`config.mk`:
```
export PLATFORM = ihp-sg13g2
export DESIGN_NAME = islip_class_arbiter
export DESIGN_NICKNAME = d
export VERILOG_FILES = /design/src/rtl/islip_class_arbiter.sv
export SDC_FILE = /design/constraint.sdc
export NUM_CORES = 1
export LEC_CHECK = 0
export BUFFER_PORTS_ARGS = -buffer_cell sg13g2_buf_4
export CAP_MARGIN = 15
export CORE_MARGIN = 20
export CORE_UTILIZATION = 50
export CTS_BUF_LIST = sg13g2_buf_8
export DETAILED_ROUTE_END_ITERATION = 6
export PLACE_DENSITY = 0.69
export SETUP_SLACK_MARGIN = 0.4
export SLEW_MARGIN = 15
export SYNTH_ARGS = -nofsm -noshare
export SYNTH_HDL_FRONTEND = slang
export SYNTH_SLANG_ARGS = --single-unit
```
`constraint.sdc`:
```
create_clock -name clk -period 8.98 [get_ports clk]
set_clock_uncertainty 0.1 [all_clocks]
set_input_delay 1.347 -clock clk [delete_from_list [all_inputs] [get_ports clk]]
set_output_delay 1.347 -clock clk [all_outputs]
set_load 0.05 [all_outputs]
```
`src/rtl/islip_class_arbiter.sv`:
```
// islip_class_arbiter
// Registered request-grant-accept arbiter for one crossbar output port.
// It picks one input port out of P strict-priority classes. Each class keeps
// its own round-robin pointer, and a pointer moves only when its offer is
// accepted. The grant is held while a transfer is in progress. A class that
// keeps losing accepts ages up to a limit and is then boosted above the
// others.
module islip_class_arbiter #(
    parameter int N            = 25,
    parameter int P            = 8,
    parameter int RR_EN        = 1,
    parameter int AGE_W        = 4,
    parameter int STARVE_LIMIT = 8
) (
    input  logic             clk,
    input  logic             reset,
    input  logic [P*N-1:0]   i_port_req,
    input  logic             i_accept,
    input  logic             i_release,
    output logic             o_grant_valid,
    output logic [N-1:0]     o_port_grant,
    output logic [P-1:0]     o_grant_priority,
    output logic             o_busy
);

    localparam int PTR_W    = (N > 1) ? $clog2(N) : 1;
    localparam int CLS_W    = (P > 1) ? $clog2(P) : 1;
    localparam int AGE_FULL = (1 << AGE_W) - 1;
    // Ages stop at the boost limit, or at counter full scale if that is lower
    // or if boosting is disabled.
    localparam int AGE_CAP  = (STARVE_LIMIT == 0 || STARVE_LIMIT > AGE_FULL)
                              ? AGE_FULL : STARVE_LIMIT;

    typedef enum logic [1:0] {
        ST_IDLE   = 2'd0,
        ST_OFFER  = 2'd1,
        ST_LOCKED = 2'd2
    } state_e;

    state_e             state_q;
    logic               grant_valid_q;
    logic [N-1:0]       port_grant_q;
    logic [P-1:0]       prio_q;
    logic               busy_q;
    logic [CLS_W-1:0]   cls_q;
    logic [PTR_W-1:0]   port_idx_q;
    logic [PTR_W-1:0]   ptr_q [P];
    logic [PTR_W-1:0]   ptr_d [P];
    logic [AGE_W-1:0]   age_q [P];
    logic [AGE_W-1:0]   age_d [P];

    logic [P-1:0]       cls_req_s;
    logic [P-1:0]       cls_boost_s;
    logic               any_req_s;
    logic               boost_any_s;
    logic [CLS_W-1:0]   cls_sel_s;
    logic [N-1:0]       cls_vec_s;
    logic [PTR_W-1:0]   ptr_cur_s;
    logic [PTR_W-1:0]   port_sel_s;
    logic [PTR_W-1:0]   idx_s;
    int                 sum_s;
    logic [N-1:0]       port_onehot_s;
    logic [P-1:0]       prio_onehot_s;
    logic               accept_s;
    logic [PTR_W-1:0]   ptr_inc_s;

    // Per-class request summary and starvation boost flags.
    always_comb begin
        cls_req_s   = '0;
        cls_boost_s = '0;
        for (int c = 0; c < P; c++) begin
            cls_req_s[c]   = |i_port_req[c*N +: N];
            cls_boost_s[c] = (STARVE_LIMIT != 0) && cls_req_s[c]
                             && (int'(age_q[c]) == STARVE_LIMIT);
        end
        any_req_s   = |cls_req_s;
        boost_any_s = |cls_boost_s;
    end

    // Class choice: lowest-index boosted class, else lowest-index requester.
    always_comb begin
        cls_sel_s = '0;
        for (int c = P - 1; c >= 0; c--) begin
            if (boost_any_s ? cls_boost_s[c] : cls_req_s[c]) begin
                cls_sel_s = CLS_W'(c);
            end else begin
                cls_sel_s = cls_sel_s;
            end
        end
    end

    // Port choice: first requester at or above the class pointer, wrapping.
    always_comb begin
        cls_vec_s  = '0;
        port_sel_s = '0;
        sum_s      = 0;
        idx_s      = '0;
        for (int c = 0; c < P; c++) begin
            if (CLS_W'(c) == cls_sel_s) begin
                cls_vec_s = i_port_req[c*N +: N];
            end else begin
                cls_vec_s = cls_vec_s;
            end
        end
        ptr_cur_s = (RR_EN != 0) ? ptr_q[cls_sel_s] : '0;
        // Walk downward so the smallest distance from the pointer wins.
        for (int k = N - 1; k >= 0; k--) begin
            sum_s = int'(ptr_cur_s) + k;
            if (sum_s >= N) begin
                sum_s = sum_s - N;
            end else begin
                sum_s = sum_s;
            end
            idx_s = PTR_W'(sum_s);
            if (cls_vec_s[idx_s]) begin
                port_sel_s = idx_s;
            end else begin
                port_sel_s = port_sel_s;
            end
        end
        port_onehot_s = {{(N-1){1'b0}}, 1'b1} << port_sel_s;
        prio_onehot_s = {{(P-1){1'b0}}, 1'b1} << cls_sel_s;
    end

    // Next pointer and age values, which change only on an accept event.
    always_comb begin
        accept_s  = (state_q == ST_OFFER) && i_accept;
        ptr_inc_s = (port_idx_q == PTR_W'(N - 1)) ? '0 : port_idx_q + 1'b1;
        for (int k = 0; k < P; k++) begin
            ptr_d[k] = ptr_q[k];
            age_d[k] = age_q[k];
            if (accept_s) begin
                if (CLS_W'(k) == cls_q) begin
                    ptr_d[k] = (RR_EN != 0) ? ptr_inc_s : '0;
                    age_d[k] = '0;
                end else if (cls_req_s[k]) begin
                    age_d[k] = (int'(age_q[k]) >= AGE_CAP) ? age_q[k]
                                                            : age_q[k] + 1'b1;
                end else begin
                    age_d[k] = '0;
                end
            end else begin
                age_d[k] = age_q[k];
            end
        end
    end

    // Pointer and age registers.
    always_ff @(posedge clk or negedge reset) begin
        if (!reset) begin
            for (int k = 0; k < P; k++) begin
                ptr_q[k] <= '0;
                age_q[k] <= '0;
            end
        end else begin
            for (int k = 0; k < P; k++) begin
                ptr_q[k] <= ptr_d[k];
                age_q[k] <= age_d[k];
            end
        end
    end

    // Offer/lock state machine with registered grant outputs.
    always_ff @(posedge clk or negedge reset) begin
        if (!reset) begin
            state_q       <= ST_IDLE;
            grant_valid_q <= 1'b0;
            port_grant_q  <= '0;
            prio_q        <= '0;
            busy_q        <= 1'b0;
            cls_q         <= '0;
            port_idx_q    <= '0;
        end else begin
            case (state_q)
                ST_IDLE: begin
                    if (any_req_s) begin
                        state_q       <= ST_OFFER;
                        grant_valid_q <= 1'b1;
                        port_grant_q  <= port_onehot_s;
                        prio_q        <= prio_onehot_s;
                        cls_q         <= cls_sel_s;
                        port_idx_q    <= port_sel_s;
                    end else begin
                        grant_valid_q <= 1'b0;
                        port_grant_q  <= '0;
                        prio_q        <= '0;
                    end
                    busy_q <= 1'b0;
                end
                ST_OFFER: begin
                    if (i_accept && !i_release) begin
                        state_q <= ST_LOCKED;
                        busy_q  <= 1'b1;
                    end else begin
                        // Declined offer or single-cycle transfer.
                        state_q       <= ST_IDLE;
                        grant_valid_q <= 1'b0;
                        port_grant_q  <= '0;
                        prio_q        <= '0;
                        busy_q        <= 1'b0;
                    end
                end
                ST_LOCKED: begin
                    if (i_release) begin
                        state_q       <= ST_IDLE;
                        grant_valid_q <= 1'b0;
                        port_grant_q  <= '0;
                        prio_q        <= '0;
                        busy_q        <= 1'b0;
                    end else begin
                        state_q <= ST_LOCKED;
                    end
                end
                default: begin
                    state_q       <= ST_IDLE;
                    grant_valid_q <= 1'b0;
                    port_grant_q  <= '0;
                    prio_q        <= '0;
                    busy_q        <= 1'b0;
                end
            endcase
        end
    end

    assign o_grant_valid    = grant_valid_q;
    assign o_port_grant     = port_grant_q;
    assign o_grant_priority = prio_q;
    assign o_busy           = busy_q;

endmodule

```
`ihp-sg13g2_excerpts/config.mk`:
```
# Excerpt of ihp-sg13g2/config.mk
# A value set with ?= is a default, which the design's own settings replace.
export DONT_USE_CELLS += \
sg13g2_lgcp_1 \
sg13g2_sighold \
sg13g2_slgcp_1 \
sg13g2_dfrbp_2
export MIN_ROUTING_LAYER    ?= Metal2
export MAX_ROUTING_LAYER    ?= Metal5
```
`ihp-sg13g2_excerpts/tech.lef`:
```
# Excerpt of ihp-sg13g2/lef/sg13g2_tech.lef
LAYER Metal1
  TYPE ROUTING ;
  DIRECTION HORIZONTAL ;
  PITCH 0.42 ;
  WIDTH 0.16 ;
END Metal1
LAYER Metal2
  TYPE ROUTING ;
  DIRECTION VERTICAL ;
  PITCH 0.48 ;
  WIDTH 0.20 ;
END Metal2
LAYER Metal3
  TYPE ROUTING ;
  DIRECTION HORIZONTAL ;
  PITCH 0.42 ;
  WIDTH 0.20 ;
END Metal3
LAYER Metal4
  TYPE ROUTING ;
  DIRECTION VERTICAL ;
  PITCH 0.48 ;
  WIDTH 0.20 ;
END Metal4
LAYER Metal5
  TYPE ROUTING ;
  DIRECTION HORIZONTAL ;
  PITCH 0.42 ;
  WIDTH 0.20 ;
END Metal5
# Excerpt of ihp-sg13g2/lef/sg13g2_stdcell.lef
SITE CoreSite
  CLASS CORE ;
  SIZE 0.48 BY 3.78 ;
END CoreSite
```
`ihp-sg13g2_excerpts/setRC.tcl`:
```
# Excerpt of ihp-sg13g2/setRC.tcl
# Resistance in kohm and capacitance in pF, per um of wire. Final timing uses extracted values instead.
set_layer_rc -layer Metal2 -resistance 2.53519E-03 -capacitance 1.69121E-04
set_layer_rc -layer Metal3 -resistance 1.54329E-03 -capacitance 1.82832E-04
set_layer_rc -layer Metal4 -resistance 6.31424E-04 -capacitance 1.66454E-04
set_layer_rc -layer Metal5 -resistance 6.84051E-04 -capacitance 8.57431E-05
set_wire_rc -signal -resistance 2.07259E-03 -capacitance 1.73072E-04
set_wire_rc -clock -resistance 2.48603E-03 -capacitance 1.44812E-04
```
`ihp-sg13g2_excerpts/cells.lib`:
```
/* An excerpt, not the whole library; the values are those that the flow read. It holds, for a
   selection of cell families, the type with the most instances after synthesis of run 1. Some cells
   of the worst setup path after synthesis of run 1 are included. Some of that path's arcs have
   their delay table, with only the index points near the path's slews and loads. Where several
   tables fit an arc's edges, the slowest sets its delay; tables that set no delay on this path are
   left out. Further tables are examples, with their first few index points only. Everything else is
   left out. */
/* ihp-sg13g2/lib/sg13g2_stdcell_typ_1p20V_25C.lib */
library (sg13g2_stdcell_typ_1p20V_25C) {
  delay_model : table_lookup;
  capacitive_load_unit (1,pf);
  leakage_power_unit : "1pW";
  time_unit : "1ns";
  voltage_unit : "1V";
  nom_temperature : 25;
  nom_voltage : 1.2;
  operating_conditions (sg13g2_stdcell_typ_1p20V_25C) {
    process : 1;
    temperature : 25;
    voltage : 1.2;
  }
  power_lut_template (POWER_7x7ds1) {
    variable_1 : input_transition_time;
    variable_2 : total_output_net_capacitance;
  }
  lu_table_template (TIMING_DELAY_7x7ds1) {
    variable_1 : input_net_transition;
    variable_2 : total_output_net_capacitance;
  }
  cell (sg13g2_a21oi_1) {
    area : 9.072;
    cell_leakage_power : 114.477;
    pin (Y) {
      direction : "output";
      function : "!((A1*A2)+B1)";
      internal_power () {
        related_pin : "B1";
        rise_power (POWER_7x7ds1) {
          index_1 ("0.0186, 0.0966");
          index_2 ("0.001, 0.0234");
          values ( \
            "0.00220478, 0.00264468", \
            "0.00214634, 0.00240001" \
          );
        }
      }
    }
    pin (A1) {
      direction : "input";
      capacitance : 0.00301392;
      rise_capacitance : 0.00298592;
      fall_capacitance : 0.00304192;
    }
    pin (A2) {
      direction : "input";
      capacitance : 0.00304949;
      rise_capacitance : 0.00309582;
      fall_capacitance : 0.00300316;
    }
    pin (B1) {
      direction : "input";
      capacitance : 0.00287829;
      rise_capacitance : 0.0029488;
      fall_capacitance : 0.00280779;
    }
  }
  cell (sg13g2_a221oi_1) {
    area : 14.5152;
    pin (Y) {
      direction : "output";
      function : "!((A1*A2)+(B1*B2)+C1)";
      timing () {
        related_pin : "A2";
        timing_sense : negative_unate;
        timing_type : combinational;
        when : "(A1 * B1 * !B2 * !C1)";
        cell_rise (TIMING_DELAY_7x7ds1) {
          index_1 ("0.0186, 0.0966");
          index_2 ("0.001, 0.0234");
          values ( \
            "0.118621, 0.318279", \
            "0.148888, 0.349803" \
          );
        }
      }
    }
    pin (A1) {
      direction : "input";
      capacitance : 0.00296655;
      rise_capacitance : 0.00294125;
      fall_capacitance : 0.00299185;
    }
    pin (A2) {
      direction : "input";
      capacitance : 0.00300247;
      rise_capacitance : 0.00305076;
      fall_capacitance : 0.00295419;
    }
    pin (B1) {
      direction : "input";
      capacitance : 0.00292453;
      rise_capacitance : 0.00291621;
      fall_capacitance : 0.00293285;
    }
    pin (B2) {
      direction : "input";
      capacitance : 0.00302059;
      rise_capacitance : 0.00308525;
      fall_capacitance : 0.00295594;
    }
    pin (C1) {
      direction : "input";
      capacitance : 0.0028559;
      rise_capacitance : 0.00293337;
      fall_capacitance : 0.00277843;
    }
  }
  cell (sg13g2_buf_4) {
    area : 14.5152;
    pin (X) {
      direction : "output";
      function : "A";
      timing () {
        related_pin : "A";
        timing_sense : positive_unate;
        timing_type : combinational;
        cell_fall (TIMING_DELAY_7x7ds1) {
          index_1 ("0.0186, 0.0966");
          index_2 ("0.001, 0.0936");
          values ( \
            "0.0624446, 0.126646", \
            "0.0998451, 0.165055" \
          );
        }
      }
    }
    pin (A) {
      direction : "input";
      capacitance : 0.00370215;
      rise_capacitance : 0.0038592;
      fall_capacitance : 0.00354511;
    }
  }
  cell (sg13g2_nand2_1) {
    area : 7.2576;
    cell_leakage_power : 81.2456;
    pin (Y) {
      direction : "output";
      function : "!(A*B)";
    }
    pin (A) {
      direction : "input";
      capacitance : 0.00288593;
      rise_capacitance : 0.00292764;
      fall_capacitance : 0.00284422;
    }
    pin (B) {
      direction : "input";
      capacitance : 0.00297812;
      rise_capacitance : 0.00309603;
      fall_capacitance : 0.0028602;
    }
  }
  cell (sg13g2_nand4_1) {
    area : 10.8864;
    pin (Y) {
      direction : "output";
      function : "!(A*B*C*D)";
      timing () {
        related_pin : "D";
        timing_sense : negative_unate;
        timing_type : combinational;
        cell_fall (TIMING_DELAY_7x7ds1) {
          index_1 ("0.0186, 0.0966, 0.174");
          index_2 ("0.001, 0.0234");
          values ( \
            "0.0829563, 0.26089", \
            "0.108794, 0.289985", \
            "0.1265, 0.313436" \
          );
        }
      }
    }
    pin (A) {
      direction : "input";
      capacitance : 0.00287103;
      rise_capacitance : 0.00290247;
      fall_capacitance : 0.00283958;
    }
    pin (B) {
      direction : "input";
      capacitance : 0.00301034;
      rise_capacitance : 0.00310698;
      fall_capacitance : 0.00291369;
    }
    pin (C) {
      direction : "input";
      capacitance : 0.00302907;
      rise_capacitance : 0.00313842;
      fall_capacitance : 0.00291972;
    }
    pin (D) {
      direction : "input";
      capacitance : 0.00299934;
      rise_capacitance : 0.00312127;
      fall_capacitance : 0.00287742;
    }
  }
  cell (sg13g2_nor2b_2) {
    area : 12.7008;
    pin (Y) {
      direction : "output";
      function : "!(A+!B_N)";
      timing () {
        related_pin : "B_N";
        timing_sense : positive_unate;
        timing_type : combinational;
        cell_rise (TIMING_DELAY_7x7ds1) {
          index_1 ("0.0186, 0.0966");
          index_2 ("0.001, 0.0468");
          values ( \
            "0.0785573, 0.213982", \
            "0.116584, 0.252127" \
          );
        }
      }
    }
    pin (A) {
      direction : "input";
      capacitance : 0.00567165;
      rise_capacitance : 0.00582798;
      fall_capacitance : 0.00551533;
    }
    pin (B_N) {
      direction : "input";
      capacitance : 0.00268047;
      rise_capacitance : 0.00272502;
      fall_capacitance : 0.00263592;
    }
  }
  cell (sg13g2_nor4_2) {
    area : 21.7728;
    pin (Y) {
      direction : "output";
      function : "!(A+B+C+D)";
      timing () {
        related_pin : "A";
        timing_sense : negative_unate;
        timing_type : combinational;
        cell_rise (TIMING_DELAY_7x7ds1) {
          index_1 ("0.0186, 0.0966");
          index_2 ("0.001, 0.0468");
          values ( \
            "0.111204, 0.386114", \
            "0.13666, 0.41212" \
          );
        }
      }
    }
    pin (A) {
      direction : "input";
      capacitance : 0.00575888;
      rise_capacitance : 0.00569235;
      fall_capacitance : 0.0058254;
    }
    pin (B) {
      direction : "input";
      capacitance : 0.00571716;
      rise_capacitance : 0.00569981;
      fall_capacitance : 0.0057345;
    }
    pin (C) {
      direction : "input";
      capacitance : 0.00567206;
      rise_capacitance : 0.00570015;
      fall_capacitance : 0.00564397;
    }
    pin (D) {
      direction : "input";
      capacitance : 0.00553397;
      rise_capacitance : 0.00571868;
      fall_capacitance : 0.00534926;
    }
  }
  cell (sg13g2_o21ai_1) {
    area : 9.072;
    cell_leakage_power : 126.64;
    pin (Y) {
      direction : "output";
      function : "!((A1+A2)*B1)";
      timing () {
        related_pin : "A1";
        timing_sense : negative_unate;
        timing_type : combinational;
        cell_rise (TIMING_DELAY_7x7ds1) {
          index_1 ("0.0186, 0.0966, 0.174");
          index_2 ("0.001, 0.0234");
          values ( \
            "0.0668415, 0.223627", \
            "0.0953483, 0.256032", \
            "0.113884, 0.283765" \
          );
        }
      }
      internal_power () {
        related_pin : "B1";
        rise_power (POWER_7x7ds1) {
          index_1 ("0.0186, 0.0966");
          index_2 ("0.001, 0.0234");
          values ( \
            "0.00172614, 0.00224959", \
            "0.00156982, 0.00200902" \
          );
        }
      }
    }
    pin (A1) {
      direction : "input";
      capacitance : 0.00337155;
      rise_capacitance : 0.00346418;
      fall_capacitance : 0.00327892;
    }
    pin (A2) {
      direction : "input";
      capacitance : 0.0033406;
      rise_capacitance : 0.00352754;
      fall_capacitance : 0.00315366;
    }
    pin (B1) {
      direction : "input";
      capacitance : 0.00320963;
      rise_capacitance : 0.00329962;
      fall_capacitance : 0.00311964;
    }
  }
  cell (sg13g2_or2_1) {
    area : 9.072;
    pin (X) {
      direction : "output";
      function : "(A+B)";
      timing () {
        related_pin : "A";
        timing_sense : positive_unate;
        timing_type : combinational;
        cell_fall (TIMING_DELAY_7x7ds1) {
          index_1 ("0.0186, 0.0966, 0.174");
          index_2 ("0.001, 0.0234, 0.039");
          values ( \
            "0.0927283, 0.157376, 0.193404", \
            "0.122088, 0.187558, 0.223618", \
            "0.142595, 0.209748, 0.246085" \
          );
        }
      }
    }
    pin (A) {
      direction : "input";
      capacitance : 0.00246875;
      rise_capacitance : 0.0024593;
      fall_capacitance : 0.00247819;
    }
    pin (B) {
      direction : "input";
      capacitance : 0.00229712;
      rise_capacitance : 0.00234896;
      fall_capacitance : 0.00224527;
    }
  }
}
```
# Cells and area after synthesis of run 1, for the excerpt's cell types
[synth_cells_by_type]
columns = ["cell_type", "count", "area_um2"]
rows = [
  ["o21ai_1", 418, 3792.1],
  ["nand2_1", 318, 2307.9],
  ["a21oi_1", 276, 2503.9],
  ["a221oi_1", 201, 2917.6],
  ["buf_4", 121, 1756.3],
  ["nand4_1", 93, 1012.4],
  ["or2_1", 42, 381.0],
  ["nor4_2", 31, 675.0],
  ["nor2b_2", 3, 38.1],
  ["other types (29)", 2211, 27740.6],
  ["all cells", 3714, 43124.9],
]

# Cell delays on the worst setup path before layout of run 1
# No wires, ideal clock.
[synth_launch]
path_type = "in2reg"
port_arrival_ns = 1.3470
[synth_arcs]
columns = ["cell_type", "pins", "edges", "in_slew_ns", "output_load_pF", "cell_delay_ns", "t_out_ns"]
rows = [
  ["nor4_2", "A to Y", "fall to rise", 0.0000, 0.0031, 0.1179, 1.4649],
  ["nand4_1", "D to Y", "rise to fall", 0.0886, 0.0058, 0.1446, 1.6094],
  ["o21ai_1", "A1 to Y", "fall to rise", 0.1063, 0.0031, 0.1130, 1.7224],
  ["nand4_1", "D to Y", "rise to fall", 0.0767, 0.0036, 0.1227, 1.8451],
  ["buf_4", "A to X", "fall to fall", 0.0850, 0.0287, 0.1137, 1.9588],
  ["or2_1", "A to X", "fall to fall", 0.0384, 0.0036, 0.1076, 2.0664],
  ["buf_4", "A to X", "fall to fall", 0.0299, 0.0089, 0.0733, 2.1397],
  ["a221oi_1", "A2 to Y", "fall to rise", 0.0225, 0.0039, 0.1456, 2.2853],
  ["buf_4", "A to X", "rise to rise", 0.1194, 0.0333, 0.1483, 2.4336],
  ["a21o_1", "A2 to X", "rise to rise", 0.0532, 0.0039, 0.1085, 2.5421],
  ["buf_4", "A to X", "rise to rise", 0.0321, 0.0240, 0.0969, 2.6390],
  ["nor2b_1", "B_N to Y", "rise to rise", 0.0414, 0.0039, 0.0985, 2.7374],
  ["(+14 left out)", "-", "-", "-", "-", "-", "-"],
  ["nand3_1", "C to Y", "rise to fall", 0.0602, 0.0026, 0.0806, 4.1395],
  ["buf_2", "A to X", "fall to fall", 0.0532, 0.0144, 0.0953, 4.2348],
  ["nor3_1", "B to Y", "fall to rise", 0.0361, 0.0062, 0.1235, 4.3582],
  ["nand4_1", "D to Y", "rise to fall", 0.1221, 0.0028, 0.1292, 4.4874],
  ["a221oi_1", "C1 to Y", "fall to rise", 0.0763, 0.0031, 0.0977, 4.5851],
  ["a221oi_1", "B2 to Y", "rise to fall", 0.1085, 0.0030, 0.0922, 4.6773],
  ["a221oi_1", "A2 to Y", "fall to rise", 0.0673, 0.0039, 0.1631, 4.8404],
  ["buf_4", "A to X", "rise to rise", 0.1183, 0.0150, 0.1326, 4.9730],
  ["nor2b_2", "B_N to Y", "rise to rise", 0.0367, 0.0093, 0.1121, 5.0851],
  ["nand3_1", "C to Y", "rise to fall", 0.0617, 0.0036, 0.0871, 5.1722],
  ["buf_4", "A to X", "fall to fall", 0.0733, 0.0130, 0.0971, 5.2692],
  ["o21ai_1", "A1 to Y", "fall to rise", 0.0269, 0.0014, 0.0728, 5.3420],
]
[synth_path_end]
arrival_time_ns = 5.3420
required_ns = 8.7530
setup_slack_ns = 3.4110

==> results.yml, run 1 <==
outcome:
  status: "complete, but fails checks"
  violations: "DRC, fanout limit"
final_layout:
  design_area_sq_um: 45300
  antenna_cells: 0
  multiInputGateArea_sq_um: 30800
  drive_gt1_share_pct: 8.90
  register_area_sq_um: 5730
  filler_cell_count: 5161
  nNetsFinal: 4118
  area_delta_synth_final_pct: 5.10
die:
  coreArea_sq_um: 84300
  taps: 0
  rows: 76
  ioPinCount: 239
  die_h_microns: 334
  start_util_pct: 51.2
  fp.dieArea_sq_um: 111000
  die_w_microns: 334
clock_network:
  cts_tree: "built"
  clock_path_buffers: 3
  clk_latency_ns: 0.31
  clk_pin_slew_worst_paths_ns: 0.02
  numCtsBuffers: 49
  cts-root-buf: "buf_8"
  clkSinkCount: 117
  cts-htree-levels: 5
timing:
  timing.final.hold_violations: 0
  period_needed_ns: 8.56
  rsz0062_at_grt: "no"
  holdWs_ns: 0.184
  fmax_ghz: 0.117
  tns_ns: 0
  tightestPinTransition_ns: 1.31
  setup_viol: 0
  maxSlewViolCount: 0
  fin_ws_ns: 0.423
  finalCritPeriodShare_pct: 95.3
  maxSlewHeadroom_pct: 47.9
  drv_fanout: 1
critical_path:
  crit_path_start_kind: "input port"
  r2r_start: "age_q[15]$_DFFE_PN0P_"
  critPathArrivalTime_ns: 8.62
  worstPathMaxFanout: 8
  rr_worst_depth: 29
  cp-end-kind: "flop"
  reg2reg_setup_slack_ns: 1.53
  cp_data_required_time_ns: 9.04
  worst-setup-path-type: "in2reg"
  reg2reg_to: "o_port_grant[9]$_DFFE_PN0P_"
  slowest_stage: "a22oi_1"
  max_stage_delay_ns: 0.81
yosys:
  synth_sequential_area_ratio_pct: 13.3
  yosysUniqueCellTypes: 38
  synth-seq-cells: 117
  syn_area_sq_um: 43100
  syn_area_per_cell_sq_um: 11.6
  synth-warning-count: 1
  synth_fp_nets: 3918
  syn_inst: 3714
route:
  antenna_left: 0
  routedWlPerCell_microns: 50.6
  wl_metal2_microns: 64900
  wl_microns: 199000
  via_per_inst: 9.10
  first_pass_iters: 7
  wl_metal4_microns: 43000
  drc: 2
  route.metal3.wl_microns: 76600
  drtIter0Drc: 6213
  via_count: 35700
global_routing:
  grt_pass1_vias: 31800
  antenna_found_initial: 0
  grt_first_pass_wirelength_microns: 272000
  grt_use_total_pct: 22.2
  globalRouteOverflowTotal: 0
  grt_max_degree: 17
place:
  dpl-instance-area_sq_um: 44100
  io_buffers: 238
  pre_cts_slack_ns: 0.546
  dpl.hpwl_microns: 165000
  gp_congestion: 0.812
worst_hold_path:
  hold_depth: 2
  hold_path.class: "reg2reg"
  min_from: "o_port_grant[14]$_DFFE_PN0P_"
  min_to: "o_port_grant[14]$_DFFE_PN0P_"
run:
  cap_viol_max_count: 0
[Yosys cell counts]
| cell | number | share of area [%] |
|---|---|---|
| a221oi_1 | 201 | 6.8 |
| or4_1 | 35 | 1.2 |
| mux4_1 | 23 | 2.0 |
| xor2_1 | 10 | 0.34 |
| nor4_2 | 31 | 1.6 |
| dfrbpq_1 | 117 | 13 |
| nor4_1 | 78 | 2.0 |
| a22oi_1 | 186 | 4.7 |
| nor2b_1 | 19 | 0.40 |
| nand4_1 | 93 | 2.3 |
| xnor2_1 | 39 | 1.3 |
| or2_1 | 42 | 0.88 |
| and3_2 | 1 | 0.029 |
| nor3_1 | 144 | 3.0 |
| o21ai_1 | 418 | 8.8 |
| a21oi_1 | 276 | 5.8 |
| and4_1 | 28 | 0.94 |
| nand3b_1 | 30 | 0.88 |
| buf_2 | 206 | 4.3 |
| nand2b_1 | 83 | 1.7 |
| nand3_1 | 199 | 4.2 |
| mux2_1 | 108 | 4.5 |
| nor2b_2 | 3 | 0.088 |
| nor2_2 | 4 | 0.10 |
| nor2_1 | 247 | 4.2 |
| buf_4 | 121 | 4.1 |
| a21oi_2 | 3 | 0.10 |
| nand2_2 | 3 | 0.076 |
| and2_1 | 119 | 2.5 |
| buf_8 | 36 | 2.0 |
| and3_1 | 44 | 1.3 |
| nor3_2 | 5 | 0.19 |
| nand2_1 | 318 | 5.4 |
| or3_1 | 32 | 0.94 |
| a21o_1 | 106 | 3.1 |
| inv_1 | 53 | 0.67 |
| buf_1 | 250 | 4.2 |
| nand2b_2 | 3 | 0.10 |
[cells in the final DEF, fill, tap and decap left out, drive strengths merged, types with 109 or more instances in the layout]
master | Yosys | layout
a221oi | 201 | 201
dfrbpq | 117 | 117
nor2 | 251 | 251
nand2 | 321 | 321
and2 | 119 | 119
nor3 | 149 | 149
a22oi | 186 | 186
nand3 | 199 | 199
buf | 613 | 811
o21ai | 418 | 418
a21oi | 279 | 279
nor4 | 109 | 109
[through the flow]
step	cells	util [%]
detailed placement	3861	52.3
CTS	3921	53.8
global placement	3861	52.3
global route	3923	53.8
finish	3923	53.8
floorplan	3714	-
[worst max path at each step]
| stage | from | end | slack, ns |
|---|---|---|---|
| after global placement | i_port_req[45] | o_port_grant[0]$_DFFE_PN0P_ | 0.46 |
| final | i_port_req[45] | o_port_grant[9]$_DFFE_PN0P_ | 0.42 |
| after CTS | i_port_req[23] | o_port_grant[8]$_DFFE_PN0P_ | 0.81 |
| after global routing | i_port_req[45] | o_port_grant[9]$_DFFE_PN0P_ | 0.46 |
| after detailed placement | i_port_req[45] | o_port_grant[8]$_DFFE_PN0P_ | 0.55 |
| after floorplan | i_port_req[1] | o_port_grant[5]$_DFFE_PN0P_ | 3.41 |
[logic make-up after synthesis]
family	count (synthesis)	synth area share, %
and+or+nand+nor	1561	34.0
xor gates and xnor gates	49	1.65
muxes	131	6.58
AOI/OAI and AO/OA	1190	29.3
buffers and inverters	666	15.3
DFF	117	13.3
[worst max-delay path: cells and delay by family]
kind | cells | cell delay (ns)
buf+inv | 5 | 0.89
simple gates | 13 | 3.38
compound gates | 11 | 2.93
[sequential cells by signal (all words and copies together) (netlist names)]
signal and cells:
o_port_grant 25, o_busy 1, o_grant_priority 8, age_q 32, cls_q 3, o_grant_valid 1
state_q 2, port_idx_q 5, ptr_q 40
[routing by layer]
layer | share of wire, % | vias to the layer above | global-route usage, %
Metal4 | 22 | 1371 | 8.90
Metal2 | 33 | 15600 | 45.6
Metal1 | - | 14000 | -
Metal5 | 7.2 | - | 3.00
Metal3 | 39 | 4663 | 33.2
[what timing repair did]
| item | 4_1_cts | 5_1_grt |
|---|---|---|
| hold buffers | 0 | 0 |
| setup buffers | 0 | 2 |
| resized for setup | 0 | 0 |
| endpoints found under the setup margin | 0 | 24 |
[final cells by class]
| class | count | share of cell area [%] |
|---|---|---|
| inverter | 53 | 0.636 |
| sequential | 117 | 12.6 |
| timing repair buffer | 762 | 16.0 |
| clock buffer | 49 | 2.55 |
| multi-input combinational | 2931 | 68.0 |
| clock inverter | 11 | 0.132 |
Power of run 1 is not shown: default switching activity piles up to over one toggle a cycle in this logic, so the estimate is an artifact.
==> inputs of run 2 (changes only) <==
CORE_UTILIZATION = 45   (was 50)
PLACE_DENSITY = 0.63   (was 0.69)
==> results.yml, run 2 (synthesis results as in run 1) <==
critical_path:
  path_common_cell: "buf_1"
  critPathArrivalTime_ns: 8.19
  max_stage_delay_ns: 0.45
  crit_buf_inv: 6
  cp-end-kind: "flop"
  slowest_stage: "nor4_2"
  cp_data_required_time_ns: 9.04
  crit_path_start_kind: "input port"
  worstPathMaxFanout: 8
  reg2reg_setup_slack_ns: 1.94
  critical-path-top-delay-family: "compound AO/OA/AOI/OAI gates"
  worst-setup-path-type: "in2reg"
route:
  antenna_left: 0
  wl_metal2_microns: 70600
  first_pass_iters: 6
  routedWlPerCell_microns: 51.8
  top_layer_used: "Metal5"
  wl_metal4_microns: 43400
  drc: 0
  via_per_inst: 9.00
  via_count: 35700
  route.metal3.wl_microns: 81000
  wl_microns: 206000
  drtIter0Drc: 6470
final_layout:
  drive_gt1_share_pct: 9.72
  area_delta_synth_final_pct: 6.17
  largest_register_ffs: 40
  mostFrequentLayoutCells: "buf_1 (529), o21ai_1 (418), nand2_1 (317)"
  nNetsFinal: 4166
  final_common_cell: "buf_1"
  antenna_cells: 0
  filler_cell_count: 6032
  design_area_sq_um: 45800
  largest-register: "ptr_q"
die:
  die_w_microns: 350
  rows: 81
  ioPinCount: 239
  taps: 0
  coreArea_sq_um: 94600
  fp.dieArea_sq_um: 122000
  start_util_pct: 45.6
  die_h_microns: 350
timing:
  period_needed_ns: 8.13
  drv_fanout: 1
  maxSlewHeadroom_pct: 50.2
  finalCritPeriodShare_pct: 90.5
  setup_viol: 0
  tightestPinTransition_ns: 1.25
  tns_ns: 0
  timing.final.hold_violations: 0
  fmax_ghz: 0.123
  rsz0062_at_grt: "no"
  maxSlewViolCount: 0
global_routing:
  grt_max_degree: 17
  grt_pass1_vias: 31700
  antenna_found_initial: 0
  grt_use_total_pct: 21.0
  grt_first_pass_wirelength_microns: 280000
  globalRouteOverflowTotal: 0
place:
  dpl-instance-area_sq_um: 44400
  io_buffers: 238
  dpl.hpwl_microns: 170000
  gp_congestion: 0.780
clock_network:
  cts-htree-levels: 5
  clk_pin_slew_worst_paths_ns: 0.02
  clock_path_buffers: 3
  numCtsBuffers: 49
  cts-root-buf: "buf_8"
  clkSinkCount: 117
  cts_tree: "built"
  clk_latency_ns: 0.30
run:
  cap_viol_max_count: 0
worst_hold_path:
  hold_path.class: "reg2reg"
outcome:
  violations: "fanout limit"
  status: "complete, but fails checks"
run 2: metrics by stage:
step | util [%] | hold slack (ns) | cells | worst slack (ns)
2_1_floorplan | - | 0.180 | 3714 | 3.41
3_3_place_gp | 46.9 | 0.174 | 3895 | 0.700
3_5_place_dp | 46.9 | 0.179 | 3895 | 0.573
4_1_cts | 48.2 | 0.186 | 3955 | 0.896
5_1_grt | 48.4 | 0.200 | 3971 | 0.469
6_report | 48.4 | 0.183 | 3971 | 0.850
run 2: layout make-up:
type,count,area [sq um],area share [%]
Clock inverter,11,59.9,0.131
Inverter,53,288,0.630
Timing Repair Buffer,810,7720,16.9
Clock buffer,49,1160,2.52
Sequential cell,117,5730,12.5
Multi-Input combinational cell,2931,30800,67.3
run 2: metal layers:
layer / up-vias / global-route usage (%)
Metal5: - / 1.43
Metal4: 1172 / 7.80
Metal3: 4575 / 32.0
Metal2: 15800 / 44.7
Metal1: 14100 / -
run 2: worst min-delay path, delay by kind of cell, from the launching register on:
family             cells  cell delay [ns]
DFF                    1             0.17
AOI/OAI and AO/OA      1             0.04
and+or+nand+nor        1             0.04
run 2: worst paths after layout:
path	from	to	cells past startpoint
worst max-delay path	i_port_req[119]	o_port_grant[1]$_DFFE_PN0P_	30
worst min-delay path	o_port_grant[22]$_DFFE_PN0P_	o_port_grant[22]$_DFFE_PN0P_	2
worst max register to register	age_q[19]$_DFFE_PN0P_	o_port_grant[1]$_DFFE_PN0P_	34
worst min register to register	o_port_grant[22]$_DFFE_PN0P_	o_port_grant[22]$_DFFE_PN0P_	2
max in group asynchronous	reset	o_grant_priority[4]$_DFFE_PN0P_	5
min in group asynchronous	reset	o_port_grant[1]$_DFFE_PN0P_	1
run 2: timing repair:
action,4_1_cts,5_1_grt
hold buffers,0,0
setup endpoints to repair,0,24
gates resized for setup,0,3
setup buffers,0,16
Power of run 2 is left out for the same reason.
==> inputs of run 3 (changes only) <==
==> constraint.sdc (replaced) <==
create_clock -name clk -period 8.98 [get_ports clk]
set_clock_uncertainty 0.1 [all_clocks]
set_input_delay 0.449 -clock clk [delete_from_list [all_inputs] [get_ports clk]]
set_output_delay 0.449 -clock clk [all_outputs]
set_load 0.05 [all_outputs]
==> results.yml, run 3 (synthesis results as in run 1) <==
clock_network:
  clk_latency_ns: 0.30
  cts-root-buf: "buf_8"
  cts_tree: "built"
  clk_pin_slew_worst_paths_ns: 0.02
  clkSinkCount: 117
  clock_path_buffers: 3
  cts-htree-levels: 5
  postCtsHoldBufs: 0
  cts.repair.resized: 0
  post-cts-setup-buffer-count: 0
  numCtsBuffers: 49
die:
  ioPinCount: 239
  rows: 81
  start_util_pct: 45.6
  die_h_microns: 350
  coreArea_sq_um: 94600
  fp.dieArea_sq_um: 122000
  taps: 0
  die_w_microns: 350
place:
  pre_cts_slack_ns: 1.35
  dpl.hpwl_microns: 167000
  gp_congestion: 0.794
  placed_cells: 3829
  io_buffers: 238
outcome:
  violations: "fanout limit"
  status: "complete, but fails checks"
final_layout:
  stdcell_count: 3889
  final_common_cell: "buf_1"
  drive_gt1_share_pct: 9.10
  filler_cell_count: 6122
  antenna_cells: 0
  largest-register: "ptr_q"
  largest_register_ffs: 40
  area_delta_synth_final_pct: 4.59
  nNetsFinal: 4084
  mostFrequentLayoutCells: "buf_1 (476), o21ai_1 (418), nand2_1 (318)"
route:
  via_per_inst: 9.07
  wl_metal4_microns: 42500
  drc: 0
  first_pass_iters: 7
  wl_microns: 203000
  route.metal3.wl_microns: 78700
  via_count: 35300
  wl_metal2_microns: 69300
  antenna_left: 0
  routedWlPerCell_microns: 52.1
  drtIter0Drc: 6110
critical_path:
  crit_buf_inv: 7
  crit_path_start_kind: "input port"
  critPathArrivalTime_ns: 7.75
  max_stage_delay_ns: 0.53
  path_common_cell: "buf_1"
  cp-end-kind: "flop"
  slowest_stage: "xnor2_1"
  cp-startpoint: "i_port_req[23]"
  r2r_start: "age_q[28]$_DFFE_PN0P_"
  reg2reg_setup_slack_ns: 1.47
  worstPathMaxFanout: 8
  worst-setup-path-type: "in2reg"
  cp_data_required_time_ns: 9.04
  critical-path-top-delay-family: "compound AO/OA/AOI/OAI gates"
timing:
  tns_ns: 0
  maxSlewHeadroom_pct: 42.0
  fmax_ghz: 0.130
  timing.final.hold_violations: 0
  tightestPinTransition_ns: 1.45
  maxSlewViolCount: 0
  finalCritPeriodShare_pct: 85.5
  period_needed_ns: 7.68
  fin_ws_ns: 1.30
  rsz0062_at_grt: "no"
  drv_fanout: 1
  setup_viol: 0
run:
  cap_viol_max_count: 0
global_routing:
  grt_first_pass_wirelength_microns: 275000
  grt_use_total_pct: 20.7
  antenna_found_initial: 0
  globalRouteOverflowTotal: 0
  grt_max_degree: 17
  grt_pass1_vias: 31600
worst_hold_path:
  min_from: "o_port_grant[20]$_DFFE_PN0P_"
  hold_path.class: "reg2reg"
## run 3: metal layers
layer	global-route usage, %	up-vias	part of all wire, %
Metal5	2.28	-	5.9
Metal4	8.52	1141	21
Metal3	30.8	4374	39
Metal2	42.9	15800	34
Metal1	-	14000	-
## run 3: worst paths after layout
check,end,cells after the start
worst max-delay path,o_port_grant[13]$_DFFE_PN0P_,30
worst min-delay path,o_port_grant[20]$_DFFE_PN0P_,2
worst max register to register,o_port_grant[13]$_DFFE_PN0P_,28
worst min register to register,o_port_grant[20]$_DFFE_PN0P_,2
max in group asynchronous,ptr_q[25]$_DFFE_PN0P_,5
min in group asynchronous,state_q[1]$_DFFE_PN0P_,1
## run 3: final cells by class
type | count | area [sq um] | area share, %
inverter | 53 | 288 | 0.640
sequential | 117 | 5730 | 12.7
timing repair buffer | 728 | 7050 | 15.6
multi-input combinational | 2931 | 30800 | 68.3
clock buffer | 49 | 1160 | 2.56
clock inverter | 11 | 59.9 | 0.133
## run 3: through the flow
step / util (%) / instance area, sq um / hold slack [ns]
2_1_floorplan: - / 43100 / 0.180
3_3_place_gp: 46.4 / 43900 / 0.175
3_5_place_dp: 46.4 / 43900 / 0.179
4_1_cts: 47.7 / 45100 / 0.186
5_1_grt: 47.7 / 45100 / 0.210
6_report: 47.7 / 45100 / 0.185
## run 3: worst reg2reg max path, delay by kind of cell, from the launching register on
kind	cells	stage delay [ns]
simple gates	8	2.16
buf+inv	6	1.34
xor+xnor	1	0.53
compound gates	12	2.78
flops	1	0.22
mux	1	0.27
Power of run 3 is left out for the same reason.
